**config.mk**
```make
export PLATFORM = ihp-sg13g2
export DESIGN_NAME = slot_sched_flat
export DESIGN_NICKNAME = d
export VERILOG_FILES = /design/src/rtl/bt_sched_pkg.sv /design/src/rtl/slot_sched_if.sv /design/src/rtl/slot_sched_sco_resv_cnt.sv /design/src/rtl/slot_sched.sv /design/src/flat_wrapper.sv
export SDC_FILE = /design/constraint.sdc
export NUM_CORES = 1
export LEC_CHECK = 0
export BUFFER_PORTS_ARGS = -buffer_cell sg13g2_buf_2
export CAP_MARGIN = 0
export CORE_MARGIN = 20
export CORE_UTILIZATION = 41
export DETAILED_ROUTE_END_ITERATION = 12
export PLACE_DENSITY = 0.84
export SKIP_LAST_GASP = 1
export SYNTH_ARGS = -nofsm -noshare
export SYNTH_HDL_FRONTEND = slang
export SYNTH_SLANG_ARGS = --single-unit
```
**constraint.sdc**
```tcl
create_clock -name clk_6M -period 1.02 [get_ports clk_6M]
set_input_delay 0.255 -clock clk_6M [delete_from_list [all_inputs] [get_ports clk_6M]]
set_output_delay 0.255 -clock clk_6M [all_outputs]
set_load 0.005 [all_outputs]
```
**src/rtl/bt_sched_pkg.sv**
```systemverilog
// Shared constants for the baseband slot scheduler: state encoding, grant
// indices and the packet-length to continuation-slot lookup.
package bt_sched_pkg;

  localparam int unsigned HOLD_W = 3;
  localparam int unsigned GNT_W  = 3;

  localparam int unsigned GNT_SCO = 0;
  localparam int unsigned GNT_ACL = 1;
  localparam int unsigned GNT_INQ = 2;

  localparam logic [1:0] ST_IDLE    = 2'd0;
  localparam logic [1:0] ST_TX      = 2'd1;
  localparam logic [1:0] ST_RX      = 2'd2;
  localparam logic [1:0] ST_TX_HOLD = 2'd3;

  // 1-slot -> 0, 3-slot -> 2, 5-slot -> 4 extra slots; illegal code acts as 1-slot
  function automatic logic [HOLD_W-1:0] len_to_hold(input logic [1:0] len);
    case (len)
      2'd1:    return HOLD_W'(2);
      2'd2:    return HOLD_W'(4);
      default: return HOLD_W'(0);
    endcase
  endfunction

endpackage

```
**src/rtl/slot_sched_if.sv**
```systemverilog
// Slot timing, requester handshake and radio-enable bundle of the scheduler.
interface slot_sched_if;
  import bt_sched_pkg::*;

  logic              tslot_p;
  logic              sco_req;
  logic              acl_req;
  logic              inq_req;
  logic [1:0]        acl_len;
  logic [1:0]        inq_len;
  logic [GNT_W-1:0]  gnt_p;
  logic              tx_en;
  logic              rx_en;
  logic              slot_start_p;
  logic              sco_miss_p;
  logic [HOLD_W-1:0] hold_cnt;

  modport master (
    output tslot_p, sco_req, acl_req, inq_req, acl_len, inq_len,
    input  gnt_p, tx_en, rx_en, slot_start_p, sco_miss_p, hold_cnt
  );

  modport slave (
    input  tslot_p, sco_req, acl_req, inq_req, acl_len, inq_len,
    output gnt_p, tx_en, rx_en, slot_start_p, sco_miss_p, hold_cnt
  );

endinterface

```
**src/rtl/slot_sched_sco_resv_cnt.sv**
```systemverilog
// SCO reservation: slot-pair modulo counter and reserved-slot compare.
module sco_resv_cnt
  import bt_sched_pkg::*;
#(
  parameter int unsigned TSCO_W = 3
) (
  input  logic              clk_6M,
  input  logic              rstz,
  input  logic              adv_p,
  input  logic              own_tx,
  input  logic              sco_en,
  input  logic [TSCO_W-1:0] tsco,
  input  logic [TSCO_W-1:0] dsco,
  output logic              sco_slot_c
);

  logic [TSCO_W-1:0] sco_cnt_q;
  logic [TSCO_W-1:0] sco_cnt_d;
  logic [TSCO_W-1:0] cnt_inc;

  // compare uses the count before this slot's increment
  assign sco_slot_c = sco_en & own_tx & (sco_cnt_q == dsco);

  // advance once per own-TX slot start, wrap at tsco, clear while disabled
  always_comb begin
    cnt_inc   = sco_cnt_q + TSCO_W'(1);
    sco_cnt_d = sco_cnt_q;
    if (!sco_en) begin
      sco_cnt_d = '0;
    end else if (adv_p && own_tx) begin
      sco_cnt_d = (cnt_inc >= tsco) ? '0 : cnt_inc;
    end
  end

  // counter register
  always_ff @(posedge clk_6M or negedge rstz) begin
    if (!rstz) begin
      sco_cnt_q <= '0;
    end else begin
      sco_cnt_q <= sco_cnt_d;
    end
  end

endmodule

```
**src/rtl/slot_sched.sv**
```systemverilog
// Per-slot TX/RX scheduler: decides TX/RX/continuation at every slot
// boundary, arbitrates SCO > ACL > inquiry/page and aborts on resync.
module slot_sched
  import bt_sched_pkg::*;
#(
  parameter int unsigned MAX_HOLD = 4,
  parameter int unsigned TSCO_W   = 3
) (
  input  logic              clk_6M,
  input  logic              rstz,
  input  logic [27:0]       BTCLK,
  input  logic              resync_p,
  input  logic              regi_sched_en,
  input  logic              regi_master,
  input  logic              regi_sco_en,
  input  logic [TSCO_W-1:0] regi_tsco,
  input  logic [TSCO_W-1:0] regi_dsco,
  slot_sched_if.slave       bus
);

  localparam logic [HOLD_W-1:0] HOLD_MAX = HOLD_W'(MAX_HOLD);

  logic [1:0]        state_q, state_d;
  logic [GNT_W-1:0]  gnt_p_q, gnt_p_d;
  logic              tx_en_q, tx_en_d;
  logic              rx_en_q, rx_en_d;
  logic              slot_start_p_q, slot_start_p_d;
  logic              sco_miss_p_q, sco_miss_p_d;
  logic [HOLD_W-1:0] hold_cnt_q, hold_cnt_d;

  logic              own_tx_c;
  logic              adv_c;
  logic              sco_slot_c;
  logic              unused_btclk_c;

  assign own_tx_c       = regi_master ? ~BTCLK[1] : BTCLK[1];
  assign adv_c          = slot_start_p_q & ~resync_p;
  assign unused_btclk_c = ^{BTCLK[27:2], BTCLK[0]};

  function automatic logic [HOLD_W-1:0] clamp_hold(input logic [HOLD_W-1:0] h);
    return (h > HOLD_MAX) ? HOLD_MAX : h;
  endfunction

  sco_resv_cnt #(.TSCO_W(TSCO_W)) u_sco_resv_cnt (
    .clk_6M     (clk_6M),
    .rstz       (rstz),
    .adv_p      (adv_c),
    .own_tx     (own_tx_c),
    .sco_en     (regi_sco_en),
    .tsco       (regi_tsco),
    .dsco       (regi_dsco),
    .sco_slot_c (sco_slot_c)
  );

  // slot decision: resync abort, disable, hold continuation or arbitration
  always_comb begin
    state_d        = state_q;
    gnt_p_d        = '0;
    tx_en_d        = tx_en_q;
    rx_en_d        = rx_en_q;
    hold_cnt_d     = hold_cnt_q;
    sco_miss_p_d   = 1'b0;
    slot_start_p_d = bus.tslot_p & ~resync_p;

    if (resync_p) begin
      state_d    = ST_IDLE;
      tx_en_d    = 1'b0;
      rx_en_d    = 1'b0;
      hold_cnt_d = '0;
    end else if (slot_start_p_q) begin
      if (!regi_sched_en) begin
        state_d    = ST_IDLE;
        tx_en_d    = 1'b0;
        rx_en_d    = 1'b0;
        hold_cnt_d = '0;
      end else begin
        case (state_q)
          ST_TX_HOLD: begin
            // multi-slot packet continues; never preempted
            hold_cnt_d   = hold_cnt_q - HOLD_W'(1);
            tx_en_d      = 1'b1;
            rx_en_d      = 1'b0;
            sco_miss_p_d = sco_slot_c;
            state_d      = (hold_cnt_q == HOLD_W'(1)) ? ST_TX : ST_TX_HOLD;
          end
          default: begin
            hold_cnt_d = '0;
            if (own_tx_c) begin
              state_d = ST_TX;
              rx_en_d = 1'b0;
              tx_en_d = 1'b1;
              if (sco_slot_c && bus.sco_req) begin
                gnt_p_d[GNT_SCO] = 1'b1;
              end else if (bus.acl_req) begin
                gnt_p_d[GNT_ACL] = 1'b1;
                hold_cnt_d       = clamp_hold(len_to_hold(bus.acl_len));
              end else if (bus.inq_req) begin
                gnt_p_d[GNT_INQ] = 1'b1;
                hold_cnt_d       = clamp_hold(len_to_hold(bus.inq_len));
              end else begin
                tx_en_d = 1'b0;
              end
              if (hold_cnt_d != '0) begin
                state_d = ST_TX_HOLD;
              end
            end else begin
              state_d = ST_RX;
              tx_en_d = 1'b0;
              rx_en_d = 1'b1;
            end
          end
        endcase
      end
    end
  end

  // state and output registers
  always_ff @(posedge clk_6M or negedge rstz) begin
    if (!rstz) begin
      state_q        <= ST_IDLE;
      gnt_p_q        <= '0;
      tx_en_q        <= 1'b0;
      rx_en_q        <= 1'b0;
      slot_start_p_q <= 1'b0;
      sco_miss_p_q   <= 1'b0;
      hold_cnt_q     <= '0;
    end else begin
      state_q        <= state_d;
      gnt_p_q        <= gnt_p_d;
      tx_en_q        <= tx_en_d;
      rx_en_q        <= rx_en_d;
      slot_start_p_q <= slot_start_p_d;
      sco_miss_p_q   <= sco_miss_p_d;
      hold_cnt_q     <= hold_cnt_d;
    end
  end

  assign bus.gnt_p        = gnt_p_q;
  assign bus.tx_en        = tx_en_q;
  assign bus.rx_en        = rx_en_q;
  assign bus.slot_start_p = slot_start_p_q;
  assign bus.sco_miss_p   = sco_miss_p_q;
  assign bus.hold_cnt     = hold_cnt_q;

endmodule

```
**src/flat_wrapper.sv**
```systemverilog
// flat-port wrapper written by rule: the top's interface ports become plain ports
module slot_sched_flat import bt_sched_pkg::*;
#(
  parameter int unsigned MAX_HOLD = 4,
  parameter int unsigned TSCO_W   = 3
)
  (clk_6M, rstz, BTCLK, resync_p, regi_sched_en, regi_master, regi_sco_en, regi_tsco, regi_dsco, bus_tslot_p, bus_sco_req, bus_acl_req, bus_inq_req, bus_acl_len, bus_inq_len, bus_gnt_p, bus_tx_en, bus_rx_en, bus_slot_start_p, bus_sco_miss_p, bus_hold_cnt);
  slot_sched_if bus_i ();
  input  logic clk_6M;
  input  logic rstz;
  input  logic [27:0] BTCLK;
  input  logic resync_p;
  input  logic regi_sched_en;
  input  logic regi_master;
  input  logic regi_sco_en;
  input  logic [TSCO_W-1:0] regi_tsco;
  input  logic [TSCO_W-1:0] regi_dsco;
  input wire logic [$bits(bus_i.tslot_p)-1:0] bus_tslot_p;
  input wire logic [$bits(bus_i.sco_req)-1:0] bus_sco_req;
  input wire logic [$bits(bus_i.acl_req)-1:0] bus_acl_req;
  input wire logic [$bits(bus_i.inq_req)-1:0] bus_inq_req;
  input wire logic [$bits(bus_i.acl_len)-1:0] bus_acl_len;
  input wire logic [$bits(bus_i.inq_len)-1:0] bus_inq_len;
  output wire logic [$bits(bus_i.gnt_p)-1:0] bus_gnt_p;
  output wire logic [$bits(bus_i.tx_en)-1:0] bus_tx_en;
  output wire logic [$bits(bus_i.rx_en)-1:0] bus_rx_en;
  output wire logic [$bits(bus_i.slot_start_p)-1:0] bus_slot_start_p;
  output wire logic [$bits(bus_i.sco_miss_p)-1:0] bus_sco_miss_p;
  output wire logic [$bits(bus_i.hold_cnt)-1:0] bus_hold_cnt;
  assign bus_i.tslot_p = bus_tslot_p;
  assign bus_i.sco_req = bus_sco_req;
  assign bus_i.acl_req = bus_acl_req;
  assign bus_i.inq_req = bus_inq_req;
  assign bus_i.acl_len = bus_acl_len;
  assign bus_i.inq_len = bus_inq_len;
  assign bus_gnt_p = bus_i.gnt_p;
  assign bus_tx_en = bus_i.tx_en;
  assign bus_rx_en = bus_i.rx_en;
  assign bus_slot_start_p = bus_i.slot_start_p;
  assign bus_sco_miss_p = bus_i.sco_miss_p;
  assign bus_hold_cnt = bus_i.hold_cnt;
  slot_sched #(.MAX_HOLD(MAX_HOLD), .TSCO_W(TSCO_W)) u_core (.clk_6M(clk_6M), .rstz(rstz), .BTCLK(BTCLK), .resync_p(resync_p), .regi_sched_en(regi_sched_en), .regi_master(regi_master), .regi_sco_en(regi_sco_en), .regi_tsco(regi_tsco), .regi_dsco(regi_dsco), .bus(bus_i));
endmodule
```
# ---- Word-level counts from Yosys, hierarchy flattened
# Index checks and enable logic that the tools add are counted.
dict set report totals {
  wordCells 100
  output_inout_bits 10
  in_bits 48
  ff_bits 15
}
dict set report classes {
  reduce_logical 4
  n_eq_ne 8
  n_bitwise 6
  n_addsub 2
  magnitude_cmp 3
  n_mux 69
}
# op n
set op_table {}
lappend op_table {{2-to-1 mux 3 bit} 38}
lappend op_table {{2-to-1 mux 1 bit} 21}
lappend op_table {{2-to-1 mux 2 bit} 8}
lappend op_table {{one-hot mux 3 bit (2 select lines)} 2}
lappend op_table {{== test 2 bit, second input constant} 3}
lappend op_table {{greater-than comparator 3 bit, second input constant} 2}
lappend op_table {{bitwise AND 1 bit} 4}
lappend op_table {{== test 2 x 1 -> 1 bit, second input constant} 2}
lappend op_table {{adder 3 x 1 -> 3 bit, second input constant} 1}
lappend op_table {{== test 3 x 1 -> 1 bit, second input constant} 1}
lappend op_table {{== test 3 bit} 1}
lappend op_table {{greater-or-equal comparator 3 bit} 1}
lappend op_table {{nonzero test 3 bit} 1}
lappend op_table {{subtractor 3 x 1 -> 3 bit, second input constant} 1}
lappend op_table {{logical AND 1 bit} 2}
lappend op_table {{inequality test 2 x 1 -> 1 bit, second input constant} 1}
lappend op_table {{inverter 1 bit} 2}
lappend op_table {{nonzero test 2 bit} 1}

# ---- Logic depth before layout (Yosys ltp)
# Gate-level depths: netlist of the first run.
dict set report depth {
  ltp_word 28
  depth_mapped 5
  depth_no_buf 4
}

# ---- Modules after synthesis
# A second synthesis of the first run with hierarchy kept.
dict set report unflattened {
  hier_cells 108
  hier_area_um2 1685.4
}
# mod cells_per_inst area_per_inst_um2 n_inst seq_area_each_um2
set by_module_without_submodules {}
lappend by_module_without_submodules {slot_sched 69 1170.1 1 587.9}
lappend by_module_without_submodules {sco_resv_cnt 39 515.3 1 147.0}

# ---- Least setup slack after synthesis of the first run
# OpenSTA, ideal clock, no wires.
dict set report synth_path {
  path_type {reg-to-reg}
  start {register u_core.u_sco_resv_cnt.sco_cnt_q[2]}
  end {register u_core.state_q[1]}
  n_path_buf 1
  setup_slack_ns 0.065
  synth_period_minus_slack_ns 0.955
  required_ns 0.901
  setup_time_ns 0.119
  arrival_time_ns 0.836
  path_stages_with_launch 6
  path_cell_list {dfrbpq_1 buf_16 xor2_1 nor4_2 o21ai_1 a21o_1}
}
dict set report synth_between {
  elab_chain_cells 16
}
# item line_no
set synth_lines {}
lappend synth_lines {{from (decl)} slot_sched_sco_resv_cnt.sv:17} ;# logic [TSCO_W-1:0] sco_cnt_q;
lappend synth_lines {{from (signal assigned)} slot_sched_sco_resv_cnt.sv:40} ;# sco_cnt_q <= sco_cnt_d;
lappend synth_lines {{== test 3 bit} slot_sched_sco_resv_cnt.sv:22} ;# assign sco_slot_c = sco_en & own_tx & (sco_cnt_q == dsco);
lappend synth_lines {{bitwise AND 1 bit} slot_sched_sco_resv_cnt.sv:22}
lappend synth_lines {{logical AND 1 bit} slot_sched.sv:92} ;# if (sco_slot_c && bus.sco_req) begin
lappend synth_lines {{2-to-1 mux 3 bit} slot_sched.sv:92}
lappend synth_lines {{2-to-1 mux 3 bit} slot_sched.sv:88} ;# if (own_tx_c) begin
lappend synth_lines {{2-to-1 mux 3 bit} slot_sched.sv:77} ;# case (state_q)
lappend synth_lines {{2-to-1 mux 3 bit} slot_sched.sv:71} ;# if (!regi_sched_en) begin
lappend synth_lines {{2-to-1 mux 3 bit} slot_sched.sv:70} ;# end else if (slot_start_p_q) begin
lappend synth_lines {{2-to-1 mux 3 bit} slot_sched.sv:65} ;# if (resync_p) begin
lappend synth_lines {{nonzero test 3 bit} slot_sched.sv:103} ;# if (hold_cnt_d != '0) begin
lappend synth_lines {{2-to-1 mux 2 bit} slot_sched.sv:103}
lappend synth_lines {{2-to-1 mux 2 bit} slot_sched.sv:88}
lappend synth_lines {{2-to-1 mux 2 bit} slot_sched.sv:77}
lappend synth_lines {{2-to-1 mux 2 bit} slot_sched.sv:71}
lappend synth_lines {{2-to-1 mux 2 bit} slot_sched.sv:70}
lappend synth_lines {{2-to-1 mux 2 bit} slot_sched.sv:65}
lappend synth_lines {{to (signal assigned)} slot_sched.sv:128} ;# state_q <= state_d;
lappend synth_lines {{to (decl)} slot_sched.sv:23} ;# logic [1:0] state_q, state_d;
# Every way passes these cells. The select of a mux whose other input is x is not followed.
# A chain may end at the register's enable or synchronous reset.

# ---- Final worst setup path of the first run
dict set report layout_path {
  start {register u_core.u_sco_resv_cnt.sco_cnt_q[2]}
  end {register u_core.u_sco_resv_cnt.sco_cnt_q[0]}
}
dict set report layout_between {
  elab_chain_cells 5
}
# item line_no
set layout_lines {}
lappend layout_lines {{adder 3 x 1 -> 3 bit} slot_sched_sco_resv_cnt.sv:26} ;# cnt_inc = sco_cnt_q + TSCO_W'(1);
lappend layout_lines {{greater-or-equal comparator 3 bit} slot_sched_sco_resv_cnt.sv:31} ;# sco_cnt_d = (cnt_inc >= tsco) ? '0 : cnt_inc;
lappend layout_lines {{2-to-1 mux 3 bit} slot_sched_sco_resv_cnt.sv:31}
lappend layout_lines {{2-to-1 mux 3 bit} slot_sched_sco_resv_cnt.sv:30} ;# end else if (adv_p && own_tx) begin
lappend layout_lines {{2-to-1 mux 3 bit} slot_sched_sco_resv_cnt.sv:28} ;# if (!sco_en) begin
# Every way passes these cells. The select of a mux whose other input is x is not followed.

==> summary.md, run 1 <==
The worst reg-to-reg path cell count was 5; the worst relative slew slack was 92.0%. The critical register-to-register path startpoint was u_core.u_sco_resv_cnt.sco_cnt_q[2]. The floorplan step set the die height to 104 µm.

Synthesis-to-layout area growth: 24.2%. The CTS root buffer was buf_2. The number of clock buffers added by TritonCTS is 5.

In this run the worst path has a maximum fanout of 8. The total stage count of the critical path was 5; the floorplan core area was 3860 µm². The number of warnings printed during yosys synthesis is 1. The commonest register cell after synthesis is dfrbpq_1.

The die covers 10,800 µm². For flop-to-flop paths, the worst setup slack is 0.09 ns. The design draws 1160 µW. The share of the clock period used by the worst path was 91.4%. The synthesized netlist devotes 28.8% of its cell area to simple gates. Following the worst setup path forward leads to its endpoint at u_core.u_sco_resv_cnt.sco_cnt_q[0].

In this run, synthesis produced a sequential element count of 15. TritonCTS built the clock tree. The library cell contributing the largest single delay on the critical path is dfrbpq_1. After Yosys synthesis, XOR and XNOR cells account for 6.91% of the synthesized area. The critical path starts at u_core.u_sco_resv_cnt.sco_cnt_q[2].

Setup slack closes at 0.0873 ns. Timing analysis after detailed placement gives a worst setup slack of -0.0181 ns. The most congested layer reported by global routing is Metal2. The combinational family with the most area after synthesis is simple AND/OR/NAND/NOR gates. The count of nets left with antenna violations once routing finished came out at 0. The critical path goes through buf_1, nor2_1, a221oi_1, a22oi_1, o21ai_1.

For this configuration, the core starts out at a cell density of 43.5%. The final count of negative-setup-slack endpoints was 0; the required time of the worst setup path was 1.08 ns. The number of tap cells added at floorplan was 0; the number of max-fanout violations in the final report was 0. Clock latency on the worst-skew pair, taken at its later pin, is 0.18 ns. The number of antenna diodes is 0.

Counting I/O delays and the setup requirement, the final critical path takes 0.933 ns. In this run the critical register-to-register path is captured at u_core.u_sco_resv_cnt.sco_cnt_q[0]. The Metal4 usage in global routing came out at 0%.

The number of clock sinks is 15. Before antenna repair, the detailed router went through 4 iterations. Total count of hold-check failures in the final report: 0.

STA classifies the critical path startpoint as a flop. The run gives 868 as the via count of the first global-routing pass. The maximum buffer depth of the clock tree is 2.

The transition time of the tightest slew-check pin was 0.202 ns. Pin placement for this block handled 58 I/O pins. After detailed routing, the number of remaining DRC violations is 0. The run gives 12.8% as the Metal2 track utilization from global routing.

The total power divided by cell area is 555 nW/µm². The worst setup path is captured at a flop. The tools report the sequential cell area fraction in the yosys report as 43.7%. The fraction of Metal3 tracks used by global routing was 6.96%; the post-DP HPWL was 2960 µm.

Leakage power total: 0.116 µW. The run gives 0.99 ns as the arrival time at the worst endpoint. The tools report the max capacitance violation total as 0.

The final layout contains routed wiring with a total length of 3580 µm. The path category of the worst min-delay check was input pin to flop. The highest achievable clock rate is 1070 MHz, and the via count normalized by instance count is 5.82.

The logs give 914 for the total via count in the routed design and 25 for the count of cell types in the netlist. Setup repair after global routing could not meet its margin everywhere. The die is 104 µm wide.

The count of final max-slew check failures is 0. The setup path with the least slack is of type flop to flop. In the layout the commonest cells are 36 x buf_2, 15 x dfrbpq_1, 13 x buf_1. Summing the areas of all compound-gate instances in the mapped netlist gives 14.0% of the synthesized area. In this run the number of H-tree levels came out at 2. The largest single stage delay on the critical path is 0.20 ns. The tools report the number of DRC markers after the initial detailed-route iteration as 57. The most common cell after layout, fill and taps aside is buf_2. Entering global routing, the biggest net connects 9 pins. The global-route usage over all layers is 4.75%.

The cell count after synthesis came out at 108. The initial antenna violation count came out at 0. Number of port buffers: 30. Fraction of final layout cells sized beyond drive strength 1: 26.1%.

The setup skew after layout is 0.00464 ns. The run finished with clean final reports. The cell area that synthesis handed to floorplanning was 1680 µm². The first global-routing pass estimated 5560 µm of wire. The synthesized area per cell is 15.6 µm², and the largest voltage drop on the vdd net is 4.67 mV. The net count of the finished layout is 206.

The sum of negative setup slack is 0 ns. The fill cell total of the finished layout is 244, and the last weighted congestion value of the routability-driven placer is 0.518. After synthesis, the share of cell area in mux cells is 1.08%. Clock-pin slew was measured on the worst setup and hold paths at 0.05 ns. The number of rows created at floorplan was 16; the number of buffer and inverter stages on the critical path was 1. The tools report the residual overflow from global routing as 0. Gate family responsible for the most delay along the worst path: compound AO/OA/AOI/OAI gates. Counting every net in the synthesized netlist gives 156. After detailed routing, the average wire length per cell comes to 22.8 µm.
[cell usage after synthesis (2+ instances only)]
master / count / area [µm²]
nand3b_1: 2 / 25.4
a22oi_1: 5 / 54.2
nor3_1: 4 / 36.3
nor4_1: 4 / 43.5
xor2_1: 6 / 87.1
and2_1: 6 / 54.4
nand4_1: 2 / 21.8
inv_1: 7 / 38.1
a21oi_1: 5 / 45.4
nor2b_1: 9 / 81.6
nand2b_1: 5 / 45.4
a21o_1: 2 / 25.4
xnor2_1: 2 / 29.0
o21ai_1: 9 / 81.6
dfrbpq_1: 15 / 735
nor2_1: 8 / 58.1
nand3_1: 3 / 27.2
nand2_1: 6 / 43.5
a221oi_1: 2 / 29.0
[worst min path at each step]
stage / slack (ns) / start / endpoint / depth (start not counted)
after global routing: 0.20 / bus_tslot_p / u_core.bus.slot_start_p / 2
after global placement: 0.30 / u_core.bus.rx_en / u_core.bus.rx_en / 1
final: 0.22 / bus_tslot_p / u_core.bus.slot_start_p / 2
after detailed placement: 0.31 / u_core.bus.rx_en / u_core.bus.rx_en / 1
after floorplan: 0.28 / u_core.state_q[0] / u_core.state_q[0] / 2
after CTS: 0.21 / bus_tslot_p / u_core.bus.slot_start_p / 2
[cell type report]
type	instances	area (µm²)	share of cell area, %
Inverter	7	38.1	1.83
Clock buffer	5	45.4	2.17
Multi-Input combinational cell	84	873	41.8
Sequential cell	15	735	35.2
Clock inverter	1	5.44	0.261
Timing Repair Buffer	45	390	18.7
[flip-flops by register name, indices dropped and copies added, names as in the netlist]
signal                           flops
u_core.bus.rx_en                     1
u_core.bus.gnt_p                     3
u_core.bus.slot_start_p              1
u_core.bus.tx_en                     1
u_core.u_sco_resv_cnt.sco_cnt_q      3
u_core.bus.sco_miss_p                1
u_core.bus.hold_cnt                  3
u_core.state_q                       2
[worst register-to-register path, delay by kind of cell, from the launching register on]
| kind | cells | stage delay (ns) |
|---|---|---|
| compound gates | 3 | 0.38 |
| flops | 1 | 0.20 |
| simple gates | 1 | 0.08 |
| buf+inv | 1 | 0.17 |
[through the flow]
stage	std cells	instance area, µm²	utilization, %	hold slack [ns]
finish	157	2090	54.0	0.219
CTS	157	2070	53.6	0.214
floorplan	108	1680	-	0.283
global route	157	2090	54.0	0.204
global placement	151	2020	52.3	0.302
detailed placement	151	2020	52.3	0.308
[power breakdown]
part           switching, µW  total, µW  internal [µW]
clock network            128        228           99.5
registers               4.54        809            805
logic                   62.7        121           58.5
total                    196       1160            963
[timing repair]
action,in CTS,in global routing
setup buffers,0,0
setup endpoints to repair,0,4
hold buffers,0,0
resized for setup,0,3
[cell families (layout without fill, tap and decap cells)]
logic type | Yosys count | in the layout
AOI/OAI and AO/OA | 23 | 23
buffers and inverters | 9 | 58
and+or+nand+nor | 52 | 52
xor gates and xnor gates | 8 | 8
DFF | 15 | 15
muxes | 1 | 1
[layer usage]
metal	routed length [µm]	vias up
Metal1	-	486
Metal2	1950	394
Metal3	1510	34
Metal4	129	0
Metal5	0	-
Power figures use the tool's default switching activity.
==> run 2: changes to the inputs <==
SYNTH_HIERARCHICAL = 1   (was unset)
==> run 2 against run 1 <==
  * Routed wire length is 5.6% higher
  * Via count is 7.7% higher
  * Total power is 2.4% higher
  * Combinational power is 17% higher
  * Synthesized area is 0.32% higher
  * Final area is 3.9% higher
  * Core utilization is 2.1 points higher
  * Largest cell class unchanged
==> summary.md, run 2 <==
The hold path depth was 2 (unchanged); the slack of the critical path was 0.00861 ns (was 0.0873 ns). The number of port buffers came out at 30 (unchanged). The kind of end point of the critical path was a flop (unchanged). The tools report the sequential cell area fraction in the yosys report as 43.6% (was 43.7%).

Cell breakdown of the critical path: buf_1, nand2_2, xnor2_1, a221oi_1, a21o_1 (was buf_1, nor2_1, a221oi_1, a22oi_1, o21ai_1). The logs give 1190 µW (was 1160 µW) for the total power of the final layout and 0.273% (was 0%) for the Metal4 usage in global routing. Share of the clock period used by the worst path: 99.2% (was 91.4%).

The logs give 212 (was 206) for the final-stage net count and 0 (unchanged) for the number of max-fanout violations in the final report. The via count normalized by instance count was 6.04 (was 5.82). The fraction of final layout cells sized beyond drive strength 1 is 27.0% (was 26.1%). The library cell contributing the largest single delay on the critical path was dfrbpq_1 (unchanged). For the worst-case setup slack after placement, the log shows -0.155 ns (was -0.0181 ns). The tools report the via count of the first global-routing pass as 939 (was 868). Most frequent cells in the layout: 37 x buf_2, 17 x buf_1, 14 x dfrbpq_1 (was 36 x buf_2, 15 x dfrbpq_1, 13 x buf_1). The synthesis-to-layout area growth works out to 28.6% (was 24.2%). Area of placed instances: 2110 µm² (was 2020 µm²).

Path category of the worst min-delay check: input pin to flop (unchanged). The max capacitance violation total is 0 (unchanged). Most numerous cell types in the synthesized netlist: 15 x dfrbpq_1, 10 x and2_1, 9 x nor2b_1 (was 15 x dfrbpq_1, 9 x nor2b_1, 9 x o21ai_1).

The tools report the number of DRC markers after the initial detailed-route iteration as 72 (was 57). The number of clock sinks came out at 15 (unchanged). The synthesized net count was 156 (unchanged). The run gives 58 (unchanged) as the boundary pin count. The routed wire length was 3780 µm (was 3580 µm); the post-DP HPWL was 3110 µm (was 2960 µm). The total stage count of the critical path came out at 5 (unchanged). The count of buffers added by post-CTS timing repair for setup is 0 (unchanged). The commonest register cell after synthesis was dfrbpq_1 (unchanged). The run gives 0 (unchanged) as the number of tap cells added at floorplan. The number of optimization iterations in the first detailed-route pass came out at 4 (unchanged). The fraction of Metal3 tracks used by global routing is 7.16% (was 6.96%), and the transition time of the tightest slew-check pin is 0.189 ns (was 0.202 ns).

Clock buffer count from CTS: 5 (unchanged). The total via count in the routed design was 984 (was 914); the number of routed nets with antenna violations was 0 (unchanged). The cts-stage hold buffer count came out at 0 (unchanged). The minimum period implied by the final worst setup slack was 1.01 ns (was 0.933 ns).

The die outline height was 104 µm (about the same); the number of rows created at floorplan was 16 (unchanged). The portion of synthesized cell area occupied by the leading cell type came out at 43.6% (was 43.7%). The flow ran to the end, and the final reports show no timing, DRC or antenna violations. The worst-path maximum fanout is 7 (was 8), and the number of buffer and inverter stages on the critical path is 1 (unchanged). The wire length of the first global-routing pass is 6030 µm (was 5560 µm), and the arrival time at the worst endpoint is 1.08 ns (was 0.99 ns). Most common cell after layout, fill and taps aside: buf_2 (unchanged). The horizontal extent of the die is 104 µm (about the same).

Clock-pin slew on the worst setup and hold paths: 0.05 ns (about the same). The setup skew after layout was 0.00425 ns (was 0.00464 ns); the detailed-route DRC error count was 0 (unchanged). The leakage power total is 0.111 µW (was 0.116 µW), and the number of antenna diodes is 0 (unchanged).

The cell type with the highest aggregate area in the netlist is dfrbpq_1 (unchanged). The gate family responsible for the most delay along the worst path was compound AO/OA/AOI/OAI gates (unchanged). The maximum buffer depth of the clock tree is 2 (unchanged), and the required time of the worst setup path is 1.09 ns (was 1.08 ns). The last weighted congestion value of the routability-driven placer is 0.511 (was 0.518). The tools report the sum of negative setup slack as 0 ns (unchanged). The area enclosed by the die boundary was 10,800 µm² (about the same).

Worst setup path category: flop to flop (unchanged). Initial antenna violation count: 0 (unchanged). For the H-tree depth, the log shows 2 (unchanged). The total power divided by cell area came out at 547 nW/µm² (was 555 nW/µm²). The run gives 0 (unchanged) as the count of final max-slew check failures. The routed wire length per instance is 23.2 µm (was 22.8 µm), and the number of warnings printed during yosys synthesis is 5 (was 1).

Setup repair after global routing could not meet its margin everywhere. The nature of the critical path startpoint is a flop (unchanged). Worst reg-to-reg path cell count: 5 (unchanged). The starting utilization of the core area was 43.7% (was 43.5%). Synthesized area per cell: 15.6 µm² (about the same).

The residual overflow from global routing is 0 (unchanged), and the fill cell total of the finished layout is 245 (was 244). For the netlist area before placement, the log shows 1690 µm² (was 1680 µm²). The global-route usage over all layers came out at 5.25% (was 4.75%).

TritonCTS built the clock tree. The flip-flop and latch count after synthesis was 15 (unchanged). Most frequent cell after synthesis: dfrbpq_1 (unchanged). The floorplan core area came out at 3860 µm² (unchanged). For the highest achievable clock rate, the log shows 989 MHz (was 1070 MHz).

Dominant cells by area after synthesis: dfrbpq_1 44%, and2_1 5.4%, nor2b_1 4.8%, a21o_1 4.5%, a21oi_1 3.8% (was dfrbpq_1 44%, xor2_1 5.2%, nor2b_1 4.9%, o21ai_1 4.9%, nor2_1 3.5%). The logs give 27 (was 25) for the count of cell types in the netlist and 0 (unchanged) for the final count of negative-setup-slack endpoints. For the largest voltage drop on the vdd net, the log shows 4.69 mV (was 4.67 mV). The pin count of the biggest net entering global routing came out at 9 (unchanged). The tools report the CTS root buffer as buf_2 (unchanged). The logs give 2170 µm² (was 2090 µm²) for the total non-filler cell area in the finished layout and 92.5% (was 92.0%) for the worst relative slew slack. Most congested layer reported by global routing: Metal2 (unchanged). The tools report the Metal2 track utilization from global routing as 14.6% (was 12.8%). The tools report the total count of hold-check failures in the final report as 0 (unchanged).

The clock latency at the later pin of the worst-skew pair was 0.18 ns (about the same); the peak per-stage delay on the critical path was 0.20 ns (about the same). The tools report the post-synthesis instance total as 108 (unchanged).
==> run 2: worst register-to-register path: stages, from the launching register on <==
cell and delay, ns:
dfrbpq_1 0.20, buf_1 0.16, nand2_2 0.11, xnor2_1 0.12
a221oi_1 0.18, a21o_1 0.14
==> run 2: path summary, 6_finish.rpt <==
check,start,end,slack [ns]
worst max-delay path,u_core/u_sco_resv_cnt/sco_cnt_q[0],u_core/u_sco_resv_cnt/sco_cnt_q[2],0.009
worst min-delay path,bus_tslot_p,u_core/bus.slot_start_p,0.22
worst max register to register,u_core/u_sco_resv_cnt/sco_cnt_q[0],u_core/u_sco_resv_cnt/sco_cnt_q[2],0.009
worst min register to register,u_core/bus.tx_en,u_core/bus.tx_en,0.31
max in group asynchronous,rstz,u_core/bus.sco_miss_p,0.49
min in group asynchronous,rstz,u_core/u_sco_resv_cnt/sco_cnt_q[1],0.33
==> run 2: report_power, final <==
part	internal (µW)	switching (µW)	total [µW]
Combinational	70.2	72.3	142
Sequential	808	5.09	814
Clock	99.6	130	230
Total	978	208	1190
==> run 2: final cells by class <==
class / count / area [µm²] / area share, %
clock buffers: 5 / 45.4 / 2.09
clock inverters: 1 / 5.44 / 0.251
inverters: 4 / 23.6 / 1.09
multi-input cells: 88 / 929 / 42.8
flip-flops and latches: 15 / 737 / 34.0
repair buffers: 50 / 428 / 19.7
==> run 2: kinds of logic after synthesis <==
family,synth area share [%]
multiplexers,1.08
buffers and inverters,1.83
AND/OR/NAND/NOR,32.4
flip-flops,43.6
XOR/XNOR,6.03
AO/OA/AOI/OAI,15.1
==> run 2: timing repair <==
item	in CTS	in global routing
pin swaps	2	0
gates resized for setup	0	2
setup endpoints to repair	1	5
==> run 2: routing by layer <==
layer	vias up	wire length (µm)
Metal2	425	2000
Metal1	507	-
Metal3	52	1530
Metal4	0	256
Metal5	-	0
==> run 2: per-stage QoR <==
stage	hold slack, ns	util [%]	std cells
6_report	0.215	56.2	163
5_1_grt	0.194	56.2	163
4_1_cts	0.213	56.1	163
3_5_place_dp	0.295	54.7	157
3_3_place_gp	0.286	54.7	157
2_1_floorplan	0.270	-	108
